`src/rtl/mem_stage_if.sv`:
```
// Data-memory request/response bus between the MEM stage and data memory.
//   dmem_req_valid / dmem_req_ready : request handshake
//   dmem_we, dmem_addr, dmem_wdata, dmem_wstrb : request payload (word address)
//   dmem_rsp_valid / dmem_rsp_rdata : single-cycle load response
// master = pipeline side (mem_stage), slave = memory side.
interface mem_stage_if #(
    parameter int DBITS = 32
);
    logic             dmem_req_valid;
    logic             dmem_req_ready;
    logic             dmem_we;
    logic [DBITS-3:0] dmem_addr;
    logic [DBITS-1:0] dmem_wdata;
    logic [3:0]       dmem_wstrb;
    logic             dmem_rsp_valid;
    logic [DBITS-1:0] dmem_rsp_rdata;

    modport master (
        output dmem_req_valid, dmem_we, dmem_addr, dmem_wdata, dmem_wstrb,
        input  dmem_req_ready, dmem_rsp_valid, dmem_rsp_rdata
    );

    modport slave (
        input  dmem_req_valid, dmem_we, dmem_addr, dmem_wdata, dmem_wstrb,
        output dmem_req_ready, dmem_rsp_valid, dmem_rsp_rdata
    );
endinterface

```
`src/rtl/mem_stage.sv`:
```
// MEM stage of the 5-stage in-order pipeline (between AGEX and WB).
// Accepts one instruction per cycle from AGEX; non-memory ops pass to the WB
// latch in one cycle, loads/stores go through the variable-latency dmem bus
// with one access outstanding, stalling AGEX meanwhile.
// Ports:
//   clk, reset (async, active-low)
//   agex_*      : instruction offered by AGEX
//   mem_stall   : AGEX must hold its offer (FSM not idle)
//   dmem        : data-memory bus (master side)
//   wb_*        : MEM->WB pipeline latch
//   pend_valid/pend_regno : outstanding load destination for hazard detection
//   misalign_sticky       : any misaligned access since reset
module mem_stage #(
    parameter int DBITS     = 32,
    parameter int REGNOBITS = 5,
    parameter int INSTBITS  = 32
) (
    input  logic                 clk,
    input  logic                 reset,
    input  logic                 agex_valid,
    input  logic                 agex_is_load,
    input  logic                 agex_is_store,
    input  logic [2:0]           agex_funct3,
    input  logic [DBITS-1:0]     agex_addr,
    input  logic [DBITS-1:0]     agex_sdata,
    input  logic                 agex_wr_reg,
    input  logic [REGNOBITS-1:0] agex_wregno,
    input  logic [DBITS-1:0]     agex_regval,
    input  logic [DBITS-1:0]     agex_pc,
    input  logic [INSTBITS-1:0]  agex_inst,
    input  logic [DBITS-1:0]     agex_inst_count,
    output logic                 mem_stall,
    mem_stage_if.master          dmem,
    output logic                 wb_valid,
    output logic [INSTBITS-1:0]  wb_inst,
    output logic [DBITS-1:0]     wb_pc,
    output logic                 wb_wr_reg,
    output logic [REGNOBITS-1:0] wb_wregno,
    output logic [DBITS-1:0]     wb_regval,
    output logic [DBITS-1:0]     wb_inst_count,
    output logic                 wb_misalign,
    output logic                 pend_valid,
    output logic [REGNOBITS-1:0] pend_regno,
    output logic                 misalign_sticky
);

    typedef enum logic [1:0] {
        IDLE     = 2'b00,
        REQ      = 2'b01,
        WAIT_RSP = 2'b10
    } state_t;

    state_t r_state;

    // Holding register for the single outstanding memory op
    logic                 r_h_is_load;
    logic                 r_h_we;
    logic [DBITS-3:0]     r_h_addr;
    logic [DBITS-1:0]     r_h_wdata;
    logic [3:0]           r_h_wstrb;
    logic [1:0]           r_h_lane;
    logic [2:0]           r_h_funct3;
    logic [REGNOBITS-1:0] r_h_wregno;
    logic [DBITS-1:0]     r_h_pc;
    logic [INSTBITS-1:0]  r_h_inst;
    logic [DBITS-1:0]     r_h_inst_count;

    logic             w_accept;
    logic             w_is_mem;
    logic             w_misalign;
    logic             w_in_req;
    logic [DBITS-1:0] w_st_wdata;
    logic [3:0]       w_st_wstrb;
    logic [DBITS-1:0] w_rsp_shift;
    logic [DBITS-1:0] w_ld_data;

    assign mem_stall = (r_state != IDLE);
    assign w_accept  = agex_valid & ~mem_stall;
    assign w_is_mem  = agex_is_load | agex_is_store;
    assign w_in_req  = (r_state == REQ);

    // Bus payload is zeroed outside REQ so it only ever shows the live request
    assign dmem.dmem_req_valid = w_in_req;
    assign dmem.dmem_we        = w_in_req & r_h_we;
    assign dmem.dmem_addr      = w_in_req ? r_h_addr  : '0;
    assign dmem.dmem_wdata     = w_in_req ? r_h_wdata : '0;
    assign dmem.dmem_wstrb     = w_in_req ? r_h_wstrb : 4'b0000;

    assign pend_valid = (r_state != IDLE) & r_h_is_load;
    assign pend_regno = pend_valid ? r_h_wregno : '0;

    // Alignment check and store lane formatting for the offered op
    always_comb begin
        w_misalign = 1'b0;
        w_st_wdata = agex_sdata;
        w_st_wstrb = 4'b1111;
        case (agex_funct3[1:0])
            2'b00: begin
                w_st_wdata = {(DBITS/8){agex_sdata[7:0]}};
                w_st_wstrb = 4'b0001 << agex_addr[1:0];
            end
            2'b01: begin
                w_misalign = w_is_mem & agex_addr[0];
                w_st_wdata = {(DBITS/16){agex_sdata[15:0]}};
                w_st_wstrb = agex_addr[1] ? 4'b1100 : 4'b0011;
            end
            2'b10: begin
                w_misalign = w_is_mem & (agex_addr[1:0] != 2'b00);
            end
            default: begin
                w_misalign = 1'b0;
            end
        endcase
        if (agex_is_load) begin
            w_st_wstrb = 4'b0000;
        end else begin
            w_st_wstrb = w_st_wstrb;
        end
    end

    // Load lane selection and sign/zero extension of the response word
    always_comb begin
        w_rsp_shift = dmem.dmem_rsp_rdata >> {r_h_lane, 3'b000};
        case (r_h_funct3)
            3'b000:  w_ld_data = {{(DBITS-8){w_rsp_shift[7]}}, w_rsp_shift[7:0]};
            3'b001:  w_ld_data = {{(DBITS-16){w_rsp_shift[15]}}, w_rsp_shift[15:0]};
            3'b100:  w_ld_data = {{(DBITS-8){1'b0}}, w_rsp_shift[7:0]};
            3'b101:  w_ld_data = {{(DBITS-16){1'b0}}, w_rsp_shift[15:0]};
            default: w_ld_data = w_rsp_shift;
        endcase
    end

    // Control FSM, holding register and MEM->WB latch
    always_ff @(posedge clk or negedge reset) begin
        if (!reset) begin
            r_state         <= IDLE;
            r_h_is_load     <= 1'b0;
            r_h_we          <= 1'b0;
            r_h_addr        <= '0;
            r_h_wdata       <= '0;
            r_h_wstrb       <= 4'b0000;
            r_h_lane        <= 2'b00;
            r_h_funct3      <= 3'b000;
            r_h_wregno      <= '0;
            r_h_pc          <= '0;
            r_h_inst        <= '0;
            r_h_inst_count  <= '0;
            wb_valid        <= 1'b0;
            wb_inst         <= '0;
            wb_pc           <= '0;
            wb_wr_reg       <= 1'b0;
            wb_wregno       <= '0;
            wb_regval       <= '0;
            wb_inst_count   <= '0;
            wb_misalign     <= 1'b0;
            misalign_sticky <= 1'b0;
        end else begin
            // Bubble unless a branch below retires something into the latch
            wb_valid      <= 1'b0;
            wb_inst       <= '0;
            wb_pc         <= '0;
            wb_wr_reg     <= 1'b0;
            wb_wregno     <= '0;
            wb_regval     <= '0;
            wb_inst_count <= '0;
            wb_misalign   <= 1'b0;
            case (r_state)
                IDLE: begin
                    if (w_accept && !w_is_mem) begin
                        wb_valid      <= 1'b1;
                        wb_inst       <= agex_inst;
                        wb_pc         <= agex_pc;
                        wb_wr_reg     <= agex_wr_reg;
                        wb_wregno     <= agex_wregno;
                        wb_regval     <= agex_regval;
                        wb_inst_count <= agex_inst_count;
                    end else if (w_accept && w_misalign) begin
                        // Retired without any bus activity and without a write
                        wb_valid        <= 1'b1;
                        wb_inst         <= agex_inst;
                        wb_pc           <= agex_pc;
                        wb_wregno       <= agex_wregno;
                        wb_inst_count   <= agex_inst_count;
                        wb_misalign     <= 1'b1;
                        misalign_sticky <= 1'b1;
                    end else if (w_accept) begin
                        r_h_is_load    <= agex_is_load;
                        r_h_we         <= agex_is_store & ~agex_is_load;
                        r_h_addr       <= agex_addr[DBITS-1:2];
                        r_h_wdata      <= agex_is_load ? '0 : w_st_wdata;
                        r_h_wstrb      <= w_st_wstrb;
                        r_h_lane       <= agex_addr[1:0];
                        r_h_funct3     <= agex_funct3;
                        r_h_wregno     <= agex_wregno;
                        r_h_pc         <= agex_pc;
                        r_h_inst       <= agex_inst;
                        r_h_inst_count <= agex_inst_count;
                        r_state        <= REQ;
                    end else begin
                        r_state <= IDLE;
                    end
                end
                REQ: begin
                    if (dmem.dmem_req_ready && r_h_is_load) begin
                        r_state <= WAIT_RSP;
                    end else if (dmem.dmem_req_ready) begin
                        wb_valid      <= 1'b1;
                        wb_inst       <= r_h_inst;
                        wb_pc         <= r_h_pc;
                        wb_wregno     <= r_h_wregno;
                        wb_inst_count <= r_h_inst_count;
                        r_state       <= IDLE;
                    end else begin
                        r_state <= REQ;
                    end
                end
                WAIT_RSP: begin
                    if (dmem.dmem_rsp_valid) begin
                        wb_valid      <= 1'b1;
                        wb_inst       <= r_h_inst;
                        wb_pc         <= r_h_pc;
                        wb_wr_reg     <= 1'b1;
                        wb_wregno     <= r_h_wregno;
                        wb_regval     <= w_ld_data;
                        wb_inst_count <= r_h_inst_count;
                        r_state       <= IDLE;
                    end else begin
                        r_state <= WAIT_RSP;
                    end
                end
                default: begin
                    r_state <= IDLE;
                end
            endcase
        end
    end

endmodule

```
`src/flat_wrapper.sv`:
```
// flat-port wrapper written by rule: the top's interface ports become plain ports
module mem_stage_flat 
#(
    parameter int DBITS     = 32,
    parameter int REGNOBITS = 5,
    parameter int INSTBITS  = 32
)
  (clk, reset, agex_valid, agex_is_load, agex_is_store, agex_funct3, agex_addr, agex_sdata, agex_wr_reg, agex_wregno, agex_regval, agex_pc, agex_inst, agex_inst_count, mem_stall, wb_valid, wb_inst, wb_pc, wb_wr_reg, wb_wregno, wb_regval, wb_inst_count, wb_misalign, pend_valid, pend_regno, misalign_sticky, dmem_dmem_req_valid, dmem_dmem_we, dmem_dmem_addr, dmem_dmem_wdata, dmem_dmem_wstrb, dmem_dmem_req_ready, dmem_dmem_rsp_valid, dmem_dmem_rsp_rdata);
  mem_stage_if #(.DBITS(DBITS)) dmem_i ();
  input  logic clk;
  input  logic reset;
  input  logic agex_valid;
  input  logic agex_is_load;
  input  logic agex_is_store;
  input  logic [2:0] agex_funct3;
  input  logic [DBITS-1:0] agex_addr;
  input  logic [DBITS-1:0] agex_sdata;
  input  logic agex_wr_reg;
  input  logic [REGNOBITS-1:0] agex_wregno;
  input  logic [DBITS-1:0] agex_regval;
  input  logic [DBITS-1:0] agex_pc;
  input  logic [INSTBITS-1:0] agex_inst;
  input  logic [DBITS-1:0] agex_inst_count;
  output logic mem_stall;
  output logic wb_valid;
  output logic [INSTBITS-1:0] wb_inst;
  output logic [DBITS-1:0] wb_pc;
  output logic wb_wr_reg;
  output logic [REGNOBITS-1:0] wb_wregno;
  output logic [DBITS-1:0] wb_regval;
  output logic [DBITS-1:0] wb_inst_count;
  output logic wb_misalign;
  output logic pend_valid;
  output logic [REGNOBITS-1:0] pend_regno;
  output logic misalign_sticky;
  output wire logic [$bits(dmem_i.dmem_req_valid)-1:0] dmem_dmem_req_valid;
  output wire logic [$bits(dmem_i.dmem_we)-1:0] dmem_dmem_we;
  output wire logic [$bits(dmem_i.dmem_addr)-1:0] dmem_dmem_addr;
  output wire logic [$bits(dmem_i.dmem_wdata)-1:0] dmem_dmem_wdata;
  output wire logic [$bits(dmem_i.dmem_wstrb)-1:0] dmem_dmem_wstrb;
  input wire logic [$bits(dmem_i.dmem_req_ready)-1:0] dmem_dmem_req_ready;
  input wire logic [$bits(dmem_i.dmem_rsp_valid)-1:0] dmem_dmem_rsp_valid;
  input wire logic [$bits(dmem_i.dmem_rsp_rdata)-1:0] dmem_dmem_rsp_rdata;
  assign dmem_dmem_req_valid = dmem_i.dmem_req_valid;
  assign dmem_dmem_we = dmem_i.dmem_we;
  assign dmem_dmem_addr = dmem_i.dmem_addr;
  assign dmem_dmem_wdata = dmem_i.dmem_wdata;
  assign dmem_dmem_wstrb = dmem_i.dmem_wstrb;
  assign dmem_i.dmem_req_ready = dmem_dmem_req_ready;
  assign dmem_i.dmem_rsp_valid = dmem_dmem_rsp_valid;
  assign dmem_i.dmem_rsp_rdata = dmem_dmem_rsp_rdata;
  mem_stage #(.DBITS(DBITS), .REGNOBITS(REGNOBITS), .INSTBITS(INSTBITS)) u_core (.clk(clk), .reset(reset), .agex_valid(agex_valid), .agex_is_load(agex_is_load), .agex_is_store(agex_is_store), .agex_funct3(agex_funct3), .agex_addr(agex_addr), .agex_sdata(agex_sdata), .agex_wr_reg(agex_wr_reg), .agex_wregno(agex_wregno), .agex_regval(agex_regval), .agex_pc(agex_pc), .agex_inst(agex_inst), .agex_inst_count(agex_inst_count), .mem_stall(mem_stall), .dmem(dmem_i), .wb_valid(wb_valid), .wb_inst(wb_inst), .wb_pc(wb_pc), .wb_wr_reg(wb_wr_reg), .wb_wregno(wb_wregno), .wb_regval(wb_regval), .wb_inst_count(wb_inst_count), .wb_misalign(wb_misalign), .pend_valid(pend_valid), .pend_regno(pend_regno), .misalign_sticky(misalign_sticky));
endmodule
```
`config.mk`:
```
export PLATFORM = ihp-sg13g2
export DESIGN_NAME = mem_stage_flat
export DESIGN_NICKNAME = d
export VERILOG_FILES = /design/src/rtl/mem_stage_if.sv /design/src/rtl/mem_stage.sv /design/src/flat_wrapper.sv
export SDC_FILE = /design/constraint.sdc
export NUM_CORES = 1
export LEC_CHECK = 0
export BUFFER_PORTS_ARGS = -buffer_cell sg13g2_buf_4
export CAP_MARGIN = 20
export CORE_ASPECT_RATIO = 1.4
export CORE_UTILIZATION = 57
export CTS_CLUSTER_DIAMETER = 150
export DETAILED_ROUTE_END_ITERATION = 8
export PLACE_DENSITY = 0.87
export SLEW_MARGIN = 0
export SYNTH_ARGS = -nofsm -noshare
export SYNTH_HDL_FRONTEND = slang
export SYNTH_SLANG_ARGS = --single-unit
```
`constraint.sdc`:
```
create_clock -name clk -period 2.8 [get_ports clk]
set_input_delay 0.56 -clock clk [delete_from_list [all_inputs] [get_ports clk]]
set_output_delay 0.56 -clock clk [all_outputs]
set_load 0.01 [all_outputs]
```
==> results of run 1 <==
-- layout make-up --
type,instances,area [um^2]
Clock buffer,50,2070
Sequential cell,313,15300
Multi-Input combinational cell,709,8190
Clock inverter,1,5.44
Fill cell,1634,10700
Inverter,112,611
Timing Repair Buffer,610,7780
-- logic make-up (layout without fill, tap and decap cells) --
logic type	Yosys count	after routing	share of synthesized area, %
compound gates	178	178	6.53
mux	216	216	15.4
buf+inv	193	773	8.48
simple gates	315	315	9.93
flops	313	313	59.7
-- worst max path at each step --
| stage | to | cells past startpoint | slack, ns | startpoint |
|---|---|---|---|---|
| final | dmem_dmem_wdata[0] | 7 | 0.71 | u_core.r_state[1]$_DFFE_PN0P_ |
| after global routing | dmem_dmem_wdata[0] | 7 | 0.54 | u_core.r_state[1]$_DFFE_PN0P_ |
| after CTS | dmem_dmem_wdata[0] | 7 | 0.68 | u_core.r_state[1]$_DFFE_PN0P_ |
| after detailed placement | u_core.wb_pc[16]$_DFF_PN0_ | 8 | 0.77 | agex_addr[0] |
| after global placement | u_core.wb_pc[15]$_DFF_PN0_ | 8 | 0.83 | agex_funct3[0] |
| after floorplan | u_core.r_h_funct3[0]$_DFFE_PN0P_ | 7 | 1.32 | agex_is_load |
-- worst max-delay path, stage by stage, from the launching register on --
cell and delay [ns]:
dfrbpq_1 0.20, nand2b_1 0.12, inv_1 0.15, buf_1 0.20
buf_1 0.16, buf_1 0.17, and2_1 0.13, buf_4 0.10
-- stage by stage --
stage               worst slack, ns  utilization, %  instances
floorplan                      1.32               -       1215
global placement              0.832            71.5       1744
detailed placement            0.772            71.5       1744
CTS                           0.681            76.1       1795
global route                  0.538            76.1       1795
finish                        0.709            76.1       1795
-- power by group --
part           total [W]  switching (W)  internal, W
Combinational    0.00398        0.00168      0.00230
Sequential       0.00908       0.000599      0.00848
Clock            0.00361        0.00125      0.00236
Total             0.0167        0.00353       0.0131
-- cell usage in the layout (no fill, tap or decap) --
cell      Yosys  layout
inv_1       111     112
nor4_2        1       1
buf_8        11      12
nor3_2        1       1
nor2b_1      19      19
nand2_1     176     176
mux2_1      214     214
a21oi_1      37      37
dfrbpq_1    313     313
a22oi_1      16      16
nor3_1        9       9
nand2b_1      5       5
nand3_1       1       1
nor2_1       16      16
or2_1         3       3
a221oi_1      1       1
nor2_2        3       3
nand3b_1      4       4
o21ai_1     116     116
and2_1       76      76
mux4_1        2       2
inv_2         1       1
buf_4         7     453
a21o_1        8       8
and3_1        1       1
buf_1        29     144
buf_16       19      41
buf_2        15      10
-- routing by layer --
| metal | vias up | GRT usage, % | wire [um] |
|---|---|---|---|
| Metal1 | 5406 | - | - |
| Metal3 | 391 | 18.4 | 25100 |
| Metal2 | 4984 | 32.1 | 31400 |
| Metal5 | - | 0 | 3 |
| Metal4 | 2 | 1.05 | 3230 |
==> impl_results.md, run 1 <==
- Outcome: finished, final reports clean
- Power per standard cell area: 490 nW/um^2
- Width of the die: 214 um
- Die H: ~290 um
- Cell area after layout: between 30,000 and 40,000 um^2
- Critical R2R Launch: u_core.r_state[0]$_DFFE_PN0P_
- Die ar.: roughly 61,000 um^2
- Least-Margin Pin Slew: 0.597 ns
- Nets: between 2,000 and 2,500
- Post-DP HPWL: roughly 48,000 um
- Register bit total from synthesis: roughly 310
- Mapped Cells: around 1,200
- Post_cts resized: 0
- Mean post-synth cell area: ~21 um^2
- TritonCTS clock tree: built
- Crit Path Max Fanout: 8
- Synth Flop Type: dfrbpq_1
- Max frequency: between 0.4 and 0.5 GHz
- WHS Path Cells: 2
- Port Buf Inserts: roughly 450
- DRT antenna net count: 0
- Antenna cells: 0
- Hold wc startpoint: u_core.r_h_inst[26]$_DFFE_PN0P_
- I/O Pins: between 400 and 500
- CTS max path bufs: 3
- GRT Util Overall: between 10% and 20%
- DP Area: 31,900 um^2
- Postcts setup bufs: 0
- First-pass DRT Iterations: 5
- Cell area after synthesis: about 26,000 um^2
- Startpoint Class: flop
- Worst Skew: around 0.013 ns
- Drt wl/cell: roughly 33 um
- Routed WL: roughly 60,000 um
- Num rows: between 60 and 70
- Vias in the first global route: roughly 11,000
- Sequential element share of the synthesized area: between 50% and 60%
- CTS buffer count: 49
- WHS Endpoint: u_core.wb_inst[26]$_DFF_PN0_
- Average vias per placed instance: around 6.0
- Fin. max-slew vios: 0
- FF-to-FF End: u_core.r_h_pc[24]$_DFFE_PN0P_
- Worst R2R Setup Slack: approximately 1.2 ns
- Mapped Nets: 1,455
- Starting Density: approximately 58%
- P&R area growth vs syn: 32.3%
- Max-fanout violation count: 0
- Leading area contributor after synthesis: dfrbpq_1
- Hold/Removal Path Class: reg2reg
- Clock sinks: ~310
- Residual DRC: 0
- Critical path type: reg2out
- Htree depth: 3
- Min Tclk post-route: between 2 and 2.5 ns
- Clock Latency Late Sink: ~0.31 ns
- Count leader, synth: dfrbpq_1
- Data arrival time of the worst path: around 1.5 ns
- Grt ovf: 0
- Hold_ws: 0.277 ns
- Tapcell Cnt: 0
- Main area contributors after synthesis: dfrbpq_1 60%, mux2_1 15%, nand2_1 5.0%
- Placer congestion estimate: a little under 0.6
- Clock root buffer: buf_8
- Pleak: 1020 nW
- R2R cell count: 7
- Period utilization: 74.7%
- Post-synth top area share: between 50% and 60%
- Synth warn: 1
- Core ar.: 44,700 um^2
- Share of layout cells above drive strength 1: 29.1%
- Commonest cells in the netlist: 313 x dfrbpq_1, 214 x mux2_1, 176 x nand2_1, 116 x o21ai_1, 111 x inv_1
- Total power: ~0.017 W
- Post-synth cell types: 28
- RSZ-0062 raised after global routing: false
- Initial DRC Count: about 860
- Setup TNS: 0 ns
- Max Cap Viol: 0
- Clock transition at path regs: 0.03 ns
- Worst vdd ir: roughly 6600 uV
- WP data required: 2.24 ns
- Largest net degree at the start of global routing: 9
- Final hold viol count: 0
- Worst setup EP type: output pin
- Global-route wire length before repair: slightly below 90,000 um
- Relative slew margins: roughly 76%
- Routed via count: between 10,000 and 15,000
- Initial antenna violation count: 0
- Setup violations, final: 0
- CTS hold repair buffers: 0
No activity file was read; power rests on OpenSTA's default activity.
==> run 2: changes to the inputs <==
--- a/config.mk
+++ b/config.mk
@@ -5,13 +5,14 @@
 export SDC_FILE = /design/constraint.sdc
 export NUM_CORES = 1
 export LEC_CHECK = 0
+export ABC_AREA = 1
 export BUFFER_PORTS_ARGS = -buffer_cell sg13g2_buf_4
 export CAP_MARGIN = 20
 export CORE_ASPECT_RATIO = 1.4
-export CORE_UTILIZATION = 57
+export CORE_UTILIZATION = 53
 export CTS_CLUSTER_DIAMETER = 150
 export DETAILED_ROUTE_END_ITERATION = 8
-export PLACE_DENSITY = 0.87
+export PLACE_DENSITY = 0.82
 export SLEW_MARGIN = 0
 export SYNTH_ARGS = -nofsm -noshare
 export SYNTH_HDL_FRONTEND = slang
==> constraint.sdc (replaced) <==
create_clock -name clk -period 2.1 [get_ports clk]
set_input_delay 0.42 -clock clk [delete_from_list [all_inputs] [get_ports clk]]
set_output_delay 0.42 -clock clk [all_outputs]
set_load 0.01 [all_outputs]
==> impl_results.md, run 2 <==
- Outcome: finished, final reports clean
- Synth warn: 1
- Metal2 WL: 32,700 um
- Post-synth cell types: 27
- Setup TNS: 0 ns
- Relative slew margins: approximately 87%
- Leading area contributor after synthesis: dfrbpq_1
- Postcts setup bufs: 0
- Port Buf Inserts: ~450
- Pleak: about 1200 nW
- Mapped Cells: 1,341
- TritonCTS clock tree: built
- CTS buffer count: 49
- CTS max path bufs: 3
- Residual DRC: 0
- Post-synth top area share: 59.0%
- Max frequency: around 0.52 GHz
- Hold/Removal Path Class: in2reg
- First-pass DRT Iterations: 5
- Core ar.: roughly 48,000 um^2
- Slowest cell on the critical path: dfrbpq_1
- Placer congestion estimate: about 0.60
- I/O Pins: 452
- WP data required: ~1.7 ns
- CTS hold repair buffers: 0
- Tapcell Cnt: 0
- Initial antenna violation count: 0
- Metal4 Routed Length: 1740 um
- Clock root buffer: buf_8
- Power per standard cell area: between 600 and 700 nW/um^2
- Num rows: 68
- Main area contributors after synthesis: dfrbpq_1 59%, mux2_1 9.2%, nand2_1 8.8%
- Sequential element share of the synthesized area: between 50% and 60%
- Max-fanout violation count: 0
- DRT antenna net count: 0
- Htree depth: 3
- Largest net degree at the start of global routing: 9
- Post-DP HPWL: 49,300 um
- RSZ-0062 raised after global routing: false
- Initial DRC Count: approximately 850
- Fin. max-slew vios: 0
- DP Area: 32,600 um^2
- Critical path's largest stage delay: roughly 0.21 ns
- Average vias per placed instance: a little under 6
- Routed WL: about 60,000 um
- Starting Density: 54.1%
- Commonest non-fill, non-tap cell in the layout: buf_4
- Antenna cells: 0
- Mean post-synth cell area: between 15 and 20 um^2
- Startpoint Class: flop
- Metal3 routed WL: roughly 25,000 um
- Routed via count: 11,300
- Most used cell, CP: buf_1
- Cell area after synthesis: between 20,000 and 30,000 um^2
- Dpl ws: around 0.18 ns
- Drt wl/cell: about 31 um
- Worst vdd ir: about 12,000 uV
- Setup violations, final: 0
- Clock Latency Late Sink: roughly 0.32 ns
- Cell area after layout: approximately 35,000 um^2
- Die ar.: approximately 66,000 um^2
- Most frequent cells in the layout: 452 x buf_4, 314 x nand2_1, 313 x dfrbpq_1
- Final-layout fill cell count: roughly 2,000
- Critical path type: reg2out
- P&R area growth vs syn: 33.6%
- Hold_ws: around 0.26 ns
- Fin worst setup slack: 0.169 ns
- GRT Util Overall: between 10% and 20%
- Crit Path Max Fanout: 8
- Register bit total from synthesis: around 310
- Data arrival time of the worst path: roughly 1.5 ns
- Period utilization: 91.9%
- Final hold viol count: 0
- Width of the die: 222 um
- Share of layout cells above drive strength 1: a little over a third
- Grt ovf: 0
- Global-route wire length before repair: about 90,000 um
- Count leader, synth: nand2_1
- Synth Flop Type: dfrbpq_1
- Worst Skew: roughly 0.0077 ns
- Highest routed layer: Metal5
- Nets: roughly 2,200
- Least-Margin Pin Slew: 0.314 ns
- Worst setup EP type: output pin
- Vias in the first global route: approximately 12,000
- Max Cap Viol: 0
- Post_cts resized: 0
- Min Tclk post-route: about 1.9 ns
- Commonest cells in the netlist: 314 x nand2_1, 313 x dfrbpq_1, 160 x nand2_2, 132 x mux2_1, 94 x o21ai_1
- Clock sinks: 313
- Clock transition at path regs: approximately 0.02 ns
- Die H: 297 um
- Critical Path, Cell by Cell: inv_4 -> nor2_2 -> inv_2 -> buf_1 -> buf_1 -> buf_1 -> nor2_1 -> buf_4
- Mapped Nets: 1,581
run 2: cell families (layout without fill, tap and decap cells):
group,after synthesis,in the layout,synth area share [%]
multiplexers,132,132,9.22
AO/OA/AOI/OAI,136,136,4.85
buffers and inverters,136,742,6.33
flip-flops,313,313,59.0
AND/OR/NAND/NOR,624,624,20.6
run 2: through the flow:
stage | utilization (%) | power [W] | cells
finish | 72.3 | 0.0223 | 1947
global route | 72.3 | 0.0231 | 1947
CTS | 72.3 | 0.0223 | 1947
detailed placement | 68.0 | 0.0175 | 1896
global placement | 68.0 | 0.0173 | 1894
floorplan | - | 0.0150 | 1341
run 2: final timing paths:
kind / startpoint / slack [ns] / cells after the start / endpoint
setup / recovery: u_core.r_state[0]$_DFFE_PN0P_ / 0.17 / 8 / dmem_dmem_wdata[12]
hold / removal: agex_inst_count[18] / 0.26 / 3 / u_core.wb_inst_count[18]$_DFF_PN0_
setup reg to reg: u_core.r_state[1]$_DFFE_PN0P_ / 0.55 / 12 / u_core.r_h_addr[7]$_DFFE_PN0P_
hold reg to reg: u_core.misalign_sticky$_DFFE_PN0P_ / 0.29 / 1 / u_core.misalign_sticky$_DFFE_PN0P_
max in group asynchronous: reset / 1.03 / 4 / u_core.r_h_inst[16]$_DFFE_PN0P_
min in group asynchronous: reset / 0.34 / 1 / u_core.r_h_inst_count[31]$_DFFE_PN0P_
run 2: where the power goes:
part	total [W]	switching (W)	internal [W]
Clock	0.00481	0.00167	0.00314
Combinational	0.00550	0.00255	0.00295
Sequential	0.0120	0.000760	0.0112
run 2: final cells by class:
type | count | area, um^2 | area share (%)
flip-flops and latches | 313 | 15300 | 44.2
repair buffers | 634 | 7950 | 22.9
clock inverters | 1 | 5.44 | 0.0157
multi-input cells | 892 | 9000 | 25.9
clock buffers | 50 | 2070 | 5.97
inverters | 57 | 345 | 0.993
run 2: routing by layer:
metal	global-route usage (%)	vias up
Metal1	-	5767
Metal2	30.1	5251
Metal3	17.7	254
Metal4	0.123	2
Metal5	0	-
run 2: worst max-delay path, delay by kind of cell (launching register included):
kind,cells,cell delay [ns]
buffers and inverters,6,0.77
AND/OR/NAND/NOR,2,0.21
flip-flops,1,0.21
